`src/rtl/strl_pkg.sv`:
```
// Shared helpers for the strl_fifo elastic buffer: width helpers and
// parameter-legality checks evaluated at elaboration time.
package strl_pkg;

  // Pointer width for a DEPTH-entry store (never narrower than 1 bit).
  function automatic int ptr_w(input int depth);
    return (depth < 2) ? 1 : $clog2(depth);
  endfunction

  // Width needed to hold an occupancy from 0 to DEPTH inclusive.
  function automatic int lvl_w(input int depth);
    return $clog2(depth + 1);
  endfunction

  // DEPTH must be a power of two and at least 2 so pointers wrap naturally.
  function automatic bit depth_ok(input int depth);
    return (depth >= 2) && ((depth & (depth - 1)) == 0);
  endfunction

  // The almost-full threshold must be reachable and non-trivial.
  function automatic bit af_ok(input int af, input int depth);
    return (af >= 1) && (af <= depth);
  endfunction

endpackage

```
`src/rtl/strl_fifo_mem.sv`:
```
// Payload storage for strl_fifo: DEPTH x DW register array, one synchronous
// write port and one asynchronous read port. Payload is never reset; the
// control logic guarantees stale entries are never presented.
module strl_fifo_mem
  import strl_pkg::*;
#(
  parameter int DW    = 32,
  parameter int DEPTH = 4,
  parameter int AW    = ptr_w(DEPTH)
) (
  input  logic          clk,
  input  logic          we,
  input  logic [AW-1:0] waddr,
  input  logic [DW-1:0] wdata,
  input  logic [AW-1:0] raddr,
  output logic [DW-1:0] rdata
);

  logic [DW-1:0] mem [DEPTH];

  // Write the addressed entry when enabled.
  always_ff @(posedge clk) begin
    if (we) begin
      mem[waddr] <= wdata;
    end
  end

  assign rdata = mem[raddr];

endmodule

```
`src/rtl/strl_fifo.sv`:
```
// strl_fifo: DEPTH-entry elastic buffer between a slave (s) stream and a
// master (m) stream, with fill level, almost-full flag and a wrapping count
// of master-side beats.
//
// Handshake: a beat moves on a side in every cycle where that side's valid
// and ready are both high (sflag / mflag). A source keeps valid and payload
// steady until the beat moves; ready_s is derived from registered state only,
// so it never depends on ready_m.
//
// Optional macro STRL_FIFO_BYPASS_EN: when the buffer is empty, the slave
// beat is presented combinationally on the master side; if it is taken the
// same cycle it is never written to storage.
module strl_fifo
  import strl_pkg::*;
#(
  parameter int DW     = 32,
  parameter int DEPTH  = 4,
  parameter int AF_LVL = 3,
  parameter int CNT_W  = 16
) (
  input  logic                       clk,
  input  logic                       rst,
  input  logic [DW-1:0]              data_s,
  input  logic                       vld_s,
  output logic                       ready_s,
  output logic [DW-1:0]              data_m,
  output logic                       vld_m,
  input  logic                       ready_m,
  output logic [$clog2(DEPTH+1)-1:0] level,
  output logic                       almost_full,
  output logic [CNT_W-1:0]           beat_cnt
);

  localparam int AW = ptr_w(DEPTH);
  localparam int LW = lvl_w(DEPTH);
  localparam bit DEPTH_LEGAL = depth_ok(DEPTH);
  localparam bit AF_LEGAL    = af_ok(AF_LVL, DEPTH);

  if (!DEPTH_LEGAL) begin : g_bad_depth
    $error("strl_fifo: DEPTH must be a power of two and >= 2");
  end
  if (!AF_LEGAL) begin : g_bad_af
    $error("strl_fifo: AF_LVL must be in 1..DEPTH");
  end

  logic [AW-1:0] wr_ptr, rd_ptr;
  logic [LW-1:0] level_q;
  logic [CNT_W-1:0] cnt_q;
  logic [DW-1:0] rdata;
  logic sflag, mflag, push, pop, bypass, not_empty;

  assign not_empty = (level_q != '0);
  assign ready_s   = !rst && (level_q != LW'(DEPTH));
  assign sflag     = vld_s && ready_s;
  assign mflag     = vld_m && ready_m;

`ifdef STRL_FIFO_BYPASS_EN
  // Empty buffer: the slave beat is offered directly; a beat taken in the
  // same cycle bypasses storage entirely.
  assign bypass = !not_empty && vld_s && ready_m && !rst;
  assign vld_m  = !rst && (not_empty || vld_s);
  assign data_m = rst ? '0 : (not_empty ? rdata : data_s);
`else
  assign bypass = 1'b0;
  assign vld_m  = !rst && not_empty;
  assign data_m = vld_m ? rdata : '0;
`endif

  // Storage is only touched for beats that actually pass through it.
  assign push = sflag && !bypass;
  assign pop  = mflag && !bypass;

  // Pointers, occupancy and beat counter; reset drops all stored beats.
  always_ff @(posedge clk) begin
    if (rst) begin
      wr_ptr  <= '0;
      rd_ptr  <= '0;
      level_q <= '0;
      cnt_q   <= '0;
    end else begin
      if (push) begin
        wr_ptr <= wr_ptr + AW'(1);
      end
      if (pop) begin
        rd_ptr <= rd_ptr + AW'(1);
      end
      if (push && !pop) begin
        level_q <= level_q + LW'(1);
      end else if (pop && !push) begin
        level_q <= level_q - LW'(1);
      end
      if (mflag) begin
        cnt_q <= cnt_q + CNT_W'(1);
      end
    end
  end

  assign level       = level_q;
  assign almost_full = (level_q >= LW'(AF_LVL));
  assign beat_cnt    = cnt_q;

  strl_fifo_mem #(
    .DW    (DW),
    .DEPTH (DEPTH),
    .AW    (AW)
  ) u_mem (
    .clk   (clk),
    .we    (push),
    .waddr (wr_ptr),
    .wdata (data_s),
    .raddr (rd_ptr),
    .rdata (rdata)
  );

endmodule

```
`config.mk`:
```
export PLATFORM = asap7
export DESIGN_NAME = strl_fifo
export DESIGN_NICKNAME = d
export VERILOG_FILES = /design/src/rtl/strl_pkg.sv /design/src/rtl/strl_fifo_mem.sv /design/src/rtl/strl_fifo.sv
export SDC_FILE = /design/constraint.sdc
export NUM_CORES = 1
export LEC_CHECK = 0
export BUFFER_PORTS_ARGS = -buffer_cell BUFx4_ASAP7_75t_R
export CORE_MARGIN = 0.75
export CORE_UTILIZATION = 64
export CORNER = BC
export DETAILED_ROUTE_END_ITERATION = 10
export PLACE_DENSITY = 0.87
export SYNTH_ARGS = -nofsm -noshare
export SYNTH_HDL_FRONTEND = slang
export SYNTH_HIERARCHICAL = 1
export SYNTH_MINIMUM_KEEP_SIZE = 0
export SYNTH_SLANG_ARGS = --single-unit
export TNS_END_PERCENT = 5
```
`constraint.sdc`:
```
# times in ps, capacitances in fF
create_clock -name clk -period 640 [get_ports clk]
set_clock_uncertainty 5 [all_clocks]
set_input_delay 64 -clock clk [delete_from_list [all_inputs] [get_ports clk]]
set_output_delay 64 -clock clk [all_outputs]
set_load 2 [all_outputs]
```
`asap7_excerpts/config.mk`:
```
# From asap7/config.mk (excerpt)
# A value set with ?= is a default, which the design's own settings replace.
export DONT_USE_CELLS          = *x1p*_ASAP7* *xp*_ASAP7*
export DONT_USE_CELLS          += SDF* ICG*
export IO_PLACER_H             ?= M4
export IO_PLACER_V             ?= M5
export MIN_ROUTING_LAYER       ?= M2
export MIN_CLK_ROUTING_LAYER   ?= M4
export MAX_ROUTING_LAYER       ?= M7
```
`asap7_excerpts/tech.lef`:
```
# From asap7/lef/asap7_tech_1x_201209.lef (excerpt)
LAYER M1
  TYPE ROUTING ;
  DIRECTION VERTICAL ;
  PITCH 0.036 ;
  WIDTH 0.018 ;
END M1
LAYER M2
  TYPE ROUTING ;
  DIRECTION HORIZONTAL ;
  WIDTH 0.018 ;
  PITCH 0.045 0.036 ;
END M2
LAYER M3
  TYPE ROUTING ;
  DIRECTION VERTICAL ;
  PITCH 0.036 ;
  WIDTH 0.018 ;
END M3
LAYER M4
  TYPE ROUTING ;
  DIRECTION HORIZONTAL ;
  PITCH 0.048 ;
  WIDTH 0.024 ;
END M4
LAYER M5
  TYPE ROUTING ;
  DIRECTION VERTICAL ;
  PITCH 0.048 ;
  WIDTH 0.024 ;
END M5
LAYER M6
  TYPE ROUTING ;
  DIRECTION HORIZONTAL ;
  PITCH 0.064 ;
  WIDTH 0.032 ;
END M6
LAYER M7
  TYPE ROUTING ;
  DIRECTION VERTICAL ;
  PITCH 0.064 ;
  WIDTH 0.032 ;
  TYPE ROUTING ;
  DIRECTION VERTICAL ;
END M7
# From asap7/lef/asap7sc7p5t_28_R_1x_220121a.lef (excerpt)
SITE asap7sc7p5t
  CLASS CORE ;
  SIZE 0.054 BY 0.270 ;
END asap7sc7p5t
```
`asap7_excerpts/setRC.tcl`:
```
# From asap7/setRC.tcl (excerpt)
# Resistance in kohm and capacitance in fF, per um of wire. Final timing uses extracted values instead.
set_layer_rc -layer M2 -resistance 4.62311E-02 -capacitance 1.84542E-01
set_layer_rc -layer M3 -resistance 3.63251E-02 -capacitance 1.53955E-01
set_layer_rc -layer M4 -resistance 2.03083E-02 -capacitance 1.89434E-01
set_layer_rc -layer M5 -resistance 1.93005E-02 -capacitance 1.71593E-01
set_layer_rc -layer M6 -resistance 1.18619E-02 -capacitance 1.76146E-01
set_layer_rc -layer M7 -resistance 1.25311E-02 -capacitance 1.47030E-01
set_wire_rc -signal -resistance 3.23151E-02 -capacitance 1.73323E-01
set_wire_rc -clock -resistance 5.13971E-02 -capacitance 1.44549E-01
```
`asap7_excerpts/cells.lib`:
```
/* Excerpt of the cell library that the flow read, with its values unchanged. It holds, for a
   selection of cell families, the type with the most total area after synthesis of run 1. Some
   cells of the worst setup path after layout of run 1 are included. Some of that path's arcs have
   their delay table, with only the index points near the path's slews and loads. The other tables
   are samples, cut to their first index points. Units and nominal conditions, the same in each
   file, are given once. Other cells, attributes and tables are omitted. */
/* asap7/lib/NLDM/asap7sc7p5t_AO_RVT_FF_nldm_211120.lib.gz */
library (asap7sc7p5t_AO_RVT_FF_nldm_211120) {
  delay_model : table_lookup;
  capacitive_load_unit (1,ff);
  leakage_power_unit : "1pW";
  time_unit : "1ps";
  voltage_unit : "1V";
  nom_temperature : 0;
  nom_voltage : 0.77;
  operating_conditions (PVT_0P77V_0C) {
    process : 1;
    temperature : 0;
    voltage : 0.77;
  }
  lu_table_template (delay_template_7x7_x1) {
    variable_1 : input_net_transition;
    variable_2 : total_output_net_capacitance;
  }
  cell (AO21x1_ASAP7_75t_R) {
    area : 0.08748;
    leakage_power () {
      value : 82.0151;
    }
    pin (Y) {
      direction : output;
      function : "(A1 * A2) + (B)";
      timing () {
        related_pin : "A1";
        timing_sense : positive_unate;
        timing_type : combinational;
        cell_fall (delay_template_7x7_x1) {
          index_1 ("160, 320");
          index_2 ("0.72, 1.44, 2.88");
          values ( \
            "37.7409, 40.306, 44.4185", \
            "51.3679, 54.197, 58.655" \
          );
        }
      }
    }
    pin (A1) {
      direction : input;
      capacitance : 0.620008;
      rise_capacitance : 0.620008;
      fall_capacitance : 0.611597;
    }
    pin (A2) {
      direction : input;
      capacitance : 0.634173;
      rise_capacitance : 0.634173;
      fall_capacitance : 0.634001;
    }
    pin (B) {
      direction : input;
      capacitance : 0.634463;
      rise_capacitance : 0.626818;
      fall_capacitance : 0.634463;
    }
  }
}
/* asap7/lib/NLDM/asap7sc7p5t_INVBUF_RVT_FF_nldm_220122.lib.gz */
library (asap7sc7p5t_INVBUF_RVT_FF_nldm_211120) {
  lu_table_template (delay_template_7x7_x1) {
    variable_1 : input_net_transition;
    variable_2 : total_output_net_capacitance;
  }
  cell (BUFx4_ASAP7_75t_R) {
    area : 0.10206;
    pin (Y) {
      direction : output;
      function : "A";
      timing () {
        related_pin : "A";
        timing_sense : positive_unate;
        timing_type : combinational;
        cell_fall (delay_template_7x7_x1) {
          index_1 ("5, 10");
          index_2 ("2.88, 5.76");
          values ( \
            "18.9473, 21.5124", \
            "20.4529, 23.065" \
          );
        }
      }
    }
    pin (A) {
      direction : input;
      capacitance : 0.581966;
      rise_capacitance : 0.581966;
      fall_capacitance : 0.581489;
    }
  }
  cell (INVx1_ASAP7_75t_R) {
    area : 0.04374;
    pin (Y) {
      direction : output;
      function : "!A";
      timing () {
        related_pin : "A";
        timing_sense : negative_unate;
        timing_type : combinational;
        cell_rise (delay_template_7x7_x1) {
          index_1 ("20, 40");
          index_2 ("23.04, 46.08");
          values ( \
            "68.7532, 129.057", \
            "76.0423, 136.01" \
          );
        }
        cell_fall (delay_template_7x7_x1) {
          index_1 ("80, 160, 320");
          index_2 ("23.04, 46.08");
          values ( \
            "80.1167, 133.667", \
            "104.651, 159.314", \
            "137.12, 207.424" \
          );
        }
      }
    }
    pin (A) {
      direction : input;
      capacitance : 0.683716;
      rise_capacitance : 0.683678;
      fall_capacitance : 0.683716;
    }
  }
}
/* asap7/lib/NLDM/asap7sc7p5t_OA_RVT_FF_nldm_211120.lib.gz */
library (asap7sc7p5t_OA_RVT_FF_nldm_211120) {
  power_lut_template (power_template_7x7_x1) {
    variable_1 : input_transition_time;
    variable_2 : total_output_net_capacitance;
  }
  cell (OA21x2_ASAP7_75t_R) {
    area : 0.10206;
    leakage_power () {
      value : 118.393;
    }
    pin (Y) {
      direction : output;
      function : "(A1 * B) + (A2 * B)";
      internal_power () {
        related_pin : "B";
        when : "(!A1 * A2)";
        rise_power (power_template_7x7_x1) {
          index_1 ("5, 10");
          index_2 ("1.44, 2.88, 5.76");
          values ( \
            "0.2211, 0.231332, 0.242734", \
            "0.215092, 0.224645, 0.236653" \
          );
        }
      }
    }
    pin (A1) {
      direction : input;
      capacitance : 0.618357;
      rise_capacitance : 0.61012;
      fall_capacitance : 0.618357;
    }
    pin (A2) {
      direction : input;
      capacitance : 0.64849;
      rise_capacitance : 0.64849;
      fall_capacitance : 0.648421;
    }
    pin (B) {
      direction : input;
      capacitance : 0.636321;
      rise_capacitance : 0.636321;
      fall_capacitance : 0.629252;
    }
  }
}
/* asap7/lib/NLDM/asap7sc7p5t_SIMPLE_RVT_FF_nldm_211120.lib.gz */
library (asap7sc7p5t_SIMPLE_RVT_FF_nldm_250407) {
  lu_table_template (delay_template_7x7) {
    variable_1 : input_net_transition;
    variable_2 : total_output_net_capacitance;
  }
  cell (AND2x2_ASAP7_75t_R) {
    area : 0.08748;
    pin (Y) {
      direction : output;
      function : "(A * B)";
      timing () {
        related_pin : "A";
        timing_sense : positive_unate;
        timing_type : combinational;
        cell_fall (delay_template_7x7) {
          index_1 ("10, 20");
          index_2 ("1.44, 2.88, 5.76");
          values ( \
            "16.4898, 18.7461, 22.5859", \
            "19.8157, 22.0731, 25.917" \
          );
        }
      }
    }
    pin (A) {
      direction : input;
      capacitance : 0.565527;
      rise_capacitance : 0.565527;
      fall_capacitance : 0.554236;
    }
    pin (B) {
      direction : input;
      capacitance : 0.577011;
      rise_capacitance : 0.576139;
      fall_capacitance : 0.577011;
    }
  }
  cell (NAND2x1_ASAP7_75t_R) {
    area : 0.08748;
    cell_leakage_power : 73.0228;
    leakage_power () {
      value : 73.0228;
    }
    pin (Y) {
      direction : output;
      function : "(!A) + (!B)";
    }
    pin (A) {
      direction : input;
      capacitance : 1.07898;
      rise_capacitance : 1.07898;
      fall_capacitance : 1.04531;
    }
    pin (B) {
      direction : input;
      capacitance : 1.08055;
      rise_capacitance : 1.07894;
      fall_capacitance : 1.08055;
    }
  }
}
/* asap7/lib/NLDM/asap7sc7p5t_SEQ_RVT_FF_nldm_220123.lib */
library (asap7sc7p5t_SEQ_RVT_FF_nldm_220123) {
  lu_table_template (delay_template_7x7) {
    variable_1 : input_net_transition;
    variable_2 : total_output_net_capacitance;
  }
  power_lut_template (passive_power_template_7x1) {
    variable_1 : input_transition_time;
  }
  cell (DFFHQNx1_ASAP7_75t_R) {
    area : 0.2916;
    leakage_power () {
      value : 150.698;
    }
    pin (QN) {
      direction : output;
      function : "IQN";
      timing () {
        related_pin : "CLK";
        timing_sense : non_unate;
        timing_type : rising_edge;
        cell_fall (delay_template_7x7) {
          index_1 ("5, 10, 20");
          index_2 ("1.44, 2.88");
          values ( \
            "35.789, 41.5655", \
            "37.3171, 43.095", \
            "40.0331, 45.8049" \
          );
        }
      }
    }
    pin (CLK) {
      direction : input;
      capacitance : 0.52201;
      rise_capacitance : 0.517449;
      fall_capacitance : 0.52201;
      internal_power () {
        when : "(!D * !QN)";
        fall_power (passive_power_template_7x1) {
          index_1 ("5, 10, 20");
          values ( \
            "0.729938, 0.724046, 0.718802" \
          );
        }
      }
    }
    pin (D) {
      direction : input;
      capacitance : 0.62135;
      rise_capacitance : 0.62135;
      fall_capacitance : 0.619256;
    }
    ff (IQN,IQNN) {
      clocked_on : "CLK";
      next_state : "!D";
    }
  }
}
```
-- Cells and area after synthesis of run 1, for the excerpt's cell types
- instances and area (cell type ; number ; area of all instances (um^2)):
    DFFHQNx1 ; 151 ; 44.032
    OA21x2 ; 98 ; 10.002
    AO21x1 ; 85 ; 7.436
    NAND2x1 ; 69 ; 6.036
    INVx1 ; 125 ; 5.468
    AND2x2 ; 35 ; 3.062
    types not in the excerpt (22) ; 331 ; 32.776
    total ; 894 ; 108.811

-- Slew, load and delay along the final worst setup path of run 1
Extracted parasitics: loads include the wires, and delays are computed at the effective capacitance, not at the whole load.
- kind: reg-to-output
- clock arrival at the launching flip-flop: 64.5 ps
- arc by arc (cell type ; pins ; transitions ; wire delay to the input (ps) ; input transition (ps) ; fanout ; output load (fF) ; arc delay (ps)):
    DFFHQNx1 ; CLK to QN ; rise to fall ; 0.0 ; 11.7 ; 3 ; 2.22 ; 40.8
    INVx1 ; A to Y ; fall to rise ; 0.2 ; 21.9 ; 35 ; 24.98 ; 72.0
    INVx1 ; A to Y ; rise to fall ; 3.5 ; 159.7 ; 32 ; 27.48 ; 112.4
    AO21x1 ; A1 to Y ; fall to fall ; 3.9 ; 167.6 ; 1 ; 1.44 ; 40.9
    AND2x2 ; A to Y ; fall to fall ; 0.3 ; 13.7 ; 1 ; 0.82 ; 16.7
    BUFx4 ; A to Y ; fall to fall ; 0.0 ; 10.0 ; 1 ; 2.09 ; 19.7
- arrival: 375.2 ps
- required time: 571.0 ps
- slack: 195.8 ps

==> impl_metrics.json, run 1 <==
{
  "outcome": "finished, final reports clean",
  "clk_path_buf_depth": 2,
  "diodes": 0,
  "portBuffers": 89,
  "ctsResizeCount": 0,
  "cts_root_buffer": "BUFx4",
  "grt_max_degree": 93,
  "slew_viol_final": 0,
  "die_width_um": 14.5,
  "yosys_warnings": 33,
  "core_um2": 169,
  "clockPowerShare": 0.340,
  "ys_top_cells_by_area": "DFFHQNx1 (40%), OA21x2 (9.2%), AO21x1 (6.8%), NAND2x1 (5.5%), INVx1 (5.0%)",
  "synthesis.area_um2": 109,
  "drt_drc_violations_left": 0,
  "hold_class": "in -> reg",
  "netlist_instances": 894,
  "cp.arrival_ps": 375,
  "clock_latency_ps": 64,
  "tns_ps": 0,
  "grt_busiest_layer": "M2",
  "grt_overflow_total": 0,
  "critPathKind": "reg -> out",
  "switching_share": 0.241,
  "tightest_slew_ps": 252,
  "routedWlPerCell_um": 1.92,
  "syn-num-nets": 930,
  "rows": 48,
  "startpoint_type": "flip-flop",
  "first_global_vias": 7263,
  "required_ps": 571,
  "cp_common_cell": "INVx1",
  "p_per_area_nw_per_um2": 9240,
  "cts_tree": "done",
  "synth_most_common_cell": "DFFHQNx1",
  "setup_slack_ps": 196,
  "cpPeakStageDelay_ps": 112,
  "routabilityCongestion": 0.532,
  "cp_cell_sequence": "INVx1 -> INVx1 -> AO21x1 -> AND2x2 -> BUFx4",
  "synthDistinctLibCells": 28,
  "synth.avg_cell_area_um2": 0.122,
  "power.share.combinational": 0.201,
  "io_pins": 90,
  "path_delay_family": "buffers and inverters",
  "nets": 965,
  "finalHoldViolCount": 0,
  "grt_use_m4": 0.0389,
  "die_y_um": 14.5,
  "leakagePower_nw": 78.7,
  "numClockSinks": 151,
  "dr.pass1.iters": 4,
  "power.internal_w": 0.000842,
  "grt_usage": 0.117,
  "p_sw_w": 0.000267,
  "ys_seq_elements": 151,
  "min_period_over_period": 0.694,
  "path_buf_inv": 3,
  "hold_buffers": 0,
  "ys_seq_area_frac": 0.405,
  "initial_utilization": 0.645,
  "dp_hpwl_um": 1170,
  "vias_per_cell": 7.45,
  "h-tree-depth": 4,
  "slowest_stage": "INVx1",
  "postCtsSetupRepairBufs": 0,
  "die-area_um2": 211,
  "vias": 7725,
  "cap_violations": 0,
  "wirelength_um": 1990,
  "grt_pass1_wl_um": 3250,
  "n_fill_cell": 875,
  "min_period_ps": 444,
  "netlist_top_cells_count": "DFFHQNx1 (151), INVx1 (125), OA21x2 (98)",
  "end_kind": "output pin",
  "cp_max_fo": 35,
  "peakVddDrop_mv": 3.26,
  "drt-initial-drc-count": 203,
  "rsz0062_at_grt": "false",
  "synth_top_flop_cell": "DFFHQNx1",
  "synth-async-reset-ratio": 0,
  "clk_pin_slew_ps": 12,
  "setup_viol": 0,
  "synth_area_leader_cell": "DFFHQNx1",
  "place_ws_ps": 210,
  "max_freq_mhz": 2250,
  "syn_to_final_growth_pct": 10.3,
  "power_frac_seq": 0.459,
  "slew_headroom": 0.211,
  "synth_top_area_share": 0.405,
  "use_m3": 0.237,
  "drive_above_1_share": 0.354,
  "use_m2": 0.261,
  "cts_buffers": 17,
  "ant_nets": 0
}
[area by class of cell]
cell class | count | area, um^2 | share of cell area
clock buffer | 28 | 5.51 | 0.0459
clock inverter | 3 | 0.219 | 0.00182
inverter | 127 | 5.63 | 0.0469
multi-input combinational | 539 | 52.2 | 0.435
sequential | 151 | 44.0 | 0.367
tap | 96 | 2.80 | 0.0233
timing repair buffer | 93 | 9.67 | 0.0805
[kinds of logic after synthesis]
family                    after synthesis  share of synthesized area
DFF                                   151                      0.405
xor gates and xnor gates                3                    0.00442
AOI/OAI and AO/OA                     260                      0.241
and+or+nand+nor                       276                      0.234
buffers and inverters                 204                      0.116
[layer usage]
layer  vias to the layer above  part of all wire  wire [um]
M4                          72              0.11        214
M1                        3072                 -          -
M3                         492              0.49        976
M2                        4089              0.37        743
M5                           0             0.027         53
M7                           -                 0          0
M6                           0                 0          0
[power groups by stage]
stage	Combinational (W)	Clock [W]	Sequential [W]
after floorplan	0.000192	0	0.000516
after global placement	0.000219	0	0.000519
after detailed placement	0.000220	0	0.000520
after CTS	0.000222	0.000377	0.000510
after global routing	0.000233	0.000389	0.000513
final	0.000223	0.000377	0.000509
[worst reg2reg max path: stages, from the launching register on]
cell and delay (ps):
DFFHQNx1 42, INVx1 79, INVx2 90, AND3x1 117
OA21x2 39
[final timing paths]
kind	end	start	slack, ps	depth (start not counted)
worst max-delay path	data_m[0]	rd_ptr[0]	196	5
worst min-delay path	beat_cnt[11]	rst	11	2
worst max register to register	u_mem/mem[0][31]	wr_ptr[0]	256	4
worst min register to register	beat_cnt[6]	beat_cnt[6]	36	1
[registers in the layout, summed over array words and instances, names as in the netlist]
signal,cells
u_mem/mem,128
beat_cnt,16
level,3
rd_ptr,2
wr_ptr,2
[through the flow]
step | area, um^2 | util | std cells | total power, W | hold WS, ps
6_report | 120 | 0.712 | 1037 | 0.00111 | 10.7
3_3_place_gp | 114 | 0.676 | 1005 | 0.000738 | 35.1
5_1_grt | 120 | 0.712 | 1037 | 0.00113 | 7.84
4_1_cts | 120 | 0.710 | 1036 | 0.00111 | 12.6
2_1_floorplan | 109 | - | 894 | 0.000708 | 32.6
3_5_place_dp | 114 | 0.676 | 1005 | 0.000740 | 34.8
[layout by cell type, fill, tap and decap left out, drive strengths merged]
cell type and count:
DFFHQN 151, OR3 44, XNOR2 3, AO31 1, INV 130, AND4 33
OAI21 9, BUF 121, OA211 41, OR4 38, NAND2 69, AND2 35
NOR3 1, OR2 3, AOI21 6, AND3 13, NOR2 36, AO21 105
OA21 98, OR5 4
(Power assumes the default switching activity.)
==> run 2: changes to the inputs <==
- CORE_UTILIZATION: 64 -> 59
- PLACE_DENSITY: 0.87 -> 0.82
- clock period: 640 -> 462 ps (I/O delays scaled with it)
==> run 2 against run 1 <==
Net effect: sequential power up 39%; total power up 39%; utilization down 4.6 points; largest cell class unchanged; largest power group unchanged.
==> impl_metrics.json, run 2 (synthesis results as in run 1) <==
{
  "dr.pass1.iters": 3,
  "max_freq_mhz": 2360,
  "drive_above_1_share": 0.370,
  "die_y_um": 15.1,
  "grt_overflow_total": 0,
  "grt_usage": 0.113,
  "wl_m4_um": 212,
  "clk_path_buf_depth": 2,
  "setup_viol": 0,
  "dp.cells": 1014,
  "core_um2": 183,
  "ant_nets": 0,
  "grt_pass1_wl_um": 3350,
  "largest_reg_flops": 128,
  "startpoint_type": "flip-flop",
  "diodes": 0,
  "drt-initial-drc-count": 228,
  "rsz0062_at_grt": "false",
  "cp.arrival_ps": 372,
  "initial_utilization": 0.595,
  "tightest_slew_ps": 198,
  "critPathKind": "reg -> out",
  "end_kind": "output pin",
  "max_flop_register": "u_mem/mem",
  "leakagePower_nw": 79.7,
  "rows": 50,
  "clk_pin_slew_ps": 12,
  "postCtsSetupRepairBufs": 0,
  "drt_drc_violations_left": 0,
  "vias_per_cell": 7.35,
  "cap_violations": 0,
  "required_ps": 411,
  "clock_latency_ps": 62,
  "layout_commonest_cell": "DFFHQNx1",
  "numClockSinks": 151,
  "grt_max_degree": 89,
  "min_period_ps": 423,
  "slew_viol_final": 0,
  "io_pins": 90,
  "layout.cells.non_filler": 1065,
  "die_width_um": 15.1,
  "stdcell_area_um2": 122,
  "portBuffers": 89,
  "placed_cell_area_um2": 115,
  "vias": 7826,
  "routedWlPerCell_um": 1.96,
  "finalHoldViolCount": 0,
  "route.m3.wl_um": 1000,
  "tns_ps": 0,
  "min_period_over_period": 0.916,
  "peakVddDrop_mv": 3.91,
  "n_fill_cell": 985,
  "die-area_um2": 227,
  "hold_class": "in -> reg",
  "p_per_area_nw_per_um2": 12700,
  "first_global_vias": 7216,
  "final_cell_mix": "DFFHQNx1 (151), INVx1 (123), OA21x2 (98), BUFx4 (90), AO21x1 (85)",
  "syn_to_final_growth_pct": 12.0,
  "cts_buffers": 17,
  "slew_headroom": 0.381,
  "routabilityCongestion": 0.537,
  "dp_hpwl_um": 1250,
  "wl_m2_um": 809,
  "cts_root_buffer": "BUFx4",
  "cts_tree": "done",
  "power_w": 0.00155,
  "nets": 989,
  "h-tree-depth": 4,
  "cp_max_fo": 35,
  "outcome": "finished, final reports clean",
  "wirelength_um": 2090
}
run 2: layer usage:
layer  part of all wire  vias to the layer above  global-route usage
M1                    -                     3120                   -
M2                 0.39                     4138               0.262
M3                 0.48                      494               0.228
M4                 0.10                       74              0.0279
M5                0.030                        0              0.0328
M6                    0                        0                   0
M7                    0                        -                   0
run 2: final cells by class:
type	count	area [um^2]	area share
multi-input cells	539	52.2	0.428
flip-flops and latches	151	44.0	0.361
repair buffers	117	11.3	0.0927
inverters	127	5.63	0.0462
clock buffers	28	5.58	0.0458
well taps	100	2.92	0.0239
clock inverters	3	0.219	0.00180
run 2: repair_timing:
item	CTS	global route
hold buffers	7	13
hold endpoints to repair	10	13
resized for setup	0	0
run 2: report_power, final:
group / switching, W / internal [W]
Sequential: 0.0000490 / 0.000656
Combinational: 0.000133 / 0.000181
Clock: 0.000190 / 0.000338
run 2: path summary, 6_finish.rpt:
kind              depth (start not counted)          endpoint   startpoint  slack (ps)
setup / recovery                          5        data_m[17]    rd_ptr[0]          39
setup reg to reg                          4   u_mem/mem[0][6]    wr_ptr[0]         134
hold / removal                            2  u_mem/mem[3][21]   data_s[21]           3
hold reg to reg                           1       beat_cnt[6]  beat_cnt[6]          35
run 2: metrics by stage:
| stage | utilization | hold WS, ps | setup slack (ps) |
|---|---|---|---|
| 2_1_floorplan | - | 32.6 | 237 |
| 3_3_place_gp | 0.626 | 35.0 | 106 |
| 3_5_place_dp | 0.626 | 34.6 | 106 |
| 4_1_cts | 0.661 | 0.0867 | 39.9 |
| 5_1_grt | 0.666 | 0.0267 | 23.0 |
| 6_report | 0.666 | 3.25 | 38.9 |
run 2: worst max-delay path, stage by stage (launching register included):
cell and delay (ps):
DFFHQNx1 40, INVx1 69, INVx1 113, AO21x1 38, AND2x2 15, BUFx4 20
==> run 3: changes to the inputs <==
- PLACE_DENSITY: 0.82 -> 0.94
==> run 3 against run 2 <==
Net effect: worst setup slack lost 8.3 ps; final cell count shrank 0.56%; count of clock-buffer cells in the layout grew 3; non-clock buffer count shrank 7; highest routed layer unchanged; critical path depth is the same; sequential share of layout area is essentially flat; largest cell class unchanged; cell area is essentially flat; first-iteration DRC count grew 34%.
==> impl_metrics.json, run 3 (synthesis results as in run 1) <==
{
  "dr.pass1.iters": 4,
  "routabilityCongestion": 0.542,
  "grt_usage": 0.116,
  "max_flop_register": "u_mem/mem",
  "cp_max_fo": 35,
  "drt_drc_violations_left": 0,
  "postCtsSetupRepairBufs": 0,
  "power_frac_seq": 0.446,
  "whs_ps": 3.37,
  "slew_headroom": 0.399,
  "numClockSinks": 151,
  "hold_class": "in -> reg",
  "power_w": 0.00158,
  "rsz0062_at_grt": "false",
  "ctsResizeCount": 0,
  "min_period_over_period": 0.934,
  "die_width_um": 15.1,
  "reg2reg_slack_ps": 168,
  "required_ps": 411,
  "cap_violations": 0,
  "grt_overflow_total": 0,
  "startpoint_type": "flip-flop",
  "io_pins": 90,
  "wirelength_um": 2150,
  "ant_nets": 0,
  "vias_per_cell": 7.52,
  "timing.rr.start": "level[0]",
  "cts_tree": "done",
  "setup_viol": 0,
  "cpPeakStageDelay_ps": 111,
  "tns_ps": 0,
  "cp_cell_sequence": "INVx1 -> INVx1 -> AO21x1 -> AND2x2 -> BUFx4",
  "rr_worst_depth": 6,
  "die_y_um": 15.1,
  "die-area_um2": 227,
  "grt_max_degree": 55,
  "outcome": "finished, final reports clean",
  "layout_commonest_cell": "DFFHQNx1",
  "max_freq_mhz": 2320,
  "diodes": 0,
  "first_global_vias": 7285,
  "nets": 982,
  "slowest_stage": "INVx1",
  "end_kind": "output pin",
  "switching_share": 0.237,
  "finalHoldViolCount": 0,
  "peakVddDrop_mv": 4.06,
  "h-tree-depth": 4,
  "cp.arrival_ps": 380,
  "min_period_ps": 431,
  "clk_pin_slew_ps": 11,
  "grt_pass1_wl_um": 3440,
  "power.internal_w": 0.00121,
  "reg2reg_to": "u_mem/mem[3][22]",
  "slew_viol_final": 0,
  "initial_utilization": 0.595,
  "routedWlPerCell_um": 2.03,
  "cts_buffers": 17,
  "power.share.combinational": 0.199,
  "cp_common_cell": "INVx1",
  "largest_reg_flops": 128,
  "portBuffers": 89,
  "critPathKind": "reg -> out",
  "drt-initial-drc-count": 306,
  "p_sw_w": 0.000375,
  "core_um2": 183,
  "drive_above_1_share": 0.366,
  "n_fill_cell": 880,
  "final_cell_mix": "DFFHQNx1 (151), INVx1 (123), OA21x2 (98), BUFx4 (90), AO21x1 (85)",
  "hold-path-cell-count": 2,
  "syn_to_final_growth_pct": 12.0,
  "clk_path_buf_depth": 2,
  "leakagePower_nw": 80.0,
  "clockPowerShare": 0.356,
  "cts_root_buffer": "BUFx4",
  "whs_endpoint": "u_mem/mem[3][31]",
  "clock_latency_ps": 61,
  "dp_hpwl_um": 1290,
  "p_per_area_nw_per_um2": 13000,
  "rows": 50,
  "tightest_slew_ps": 192,
  "vias": 7963,
  "min-delay-start": "data_s[31]"
}
run 3: layout make-up:
class	instances	area, um^2	share of cell area
Clock buffer	31	6.21	0.0510
Clock inverter	1	0.0729	0.000598
Inverter	127	5.63	0.0462
Multi-Input combinational cell	539	52.2	0.428
Sequential cell	151	44.0	0.361
Tap cell	100	2.92	0.0239
Timing Repair Buffer	110	10.8	0.0890
run 3: per-stage QoR:
stage               cell area (um^2)   util  std cells  worst slack (ps)
finish                           122  0.666       1059              30.6
global route                     122  0.666       1059              23.3
CTS                              121  0.662       1049              47.3
detailed placement               115  0.626       1014               112
global placement                 115  0.626       1014               117
floorplan                        109      -        894               237
run 3: worst max-delay path by stage:
stage / startpoint / endpoint / slack, ps / depth (start not counted)
after global placement: rst / u_mem/mem[1][19] / 117 / 6
after floorplan: rst / u_mem/mem[1][10] / 237 / 9
after detailed placement: rd_ptr[0] / data_m[29] / 112 / 5
after global routing: rd_ptr[0] / data_m[29] / 23 / 5
after CTS: rd_ptr[0] / data_m[29] / 47 / 5
final: rd_ptr[0] / data_m[28] / 31 / 5
run 3: layer usage:
metal,up-vias,wire length (um),GRT usage
M7,-,0,0
M6,0,0,0
M5,0,48,0.0311
M4,65,256,0.0379
M3,566,1070,0.232
M2,4225,776,0.262
M1,3107,-,-
run 3: power groups by stage:
stage               Clock (W)  Combinational [W]  Sequential (W)
floorplan                   0           0.000266        0.000715
global placement            0           0.000304        0.000719
detailed placement          0           0.000308        0.000720
CTS                  0.000563           0.000311        0.000706
global route         0.000578           0.000328        0.000710
finish               0.000563           0.000315        0.000706
run 3: worst max-delay path: cells and delay by family (launching register included):
family                 cells  cell delay (ps)
AND/OR/NAND/NOR            1               16
AO/OA/AOI/OAI              1               39
buffers and inverters      3              201
flip-flops                 1               41
run 3: timing repair:
item / 4_1_cts / 5_1_grt
hold buffers: 3 / 10
endpoints found under the setup margin: 0 / 0
endpoints found under the hold margin: 6 / 10
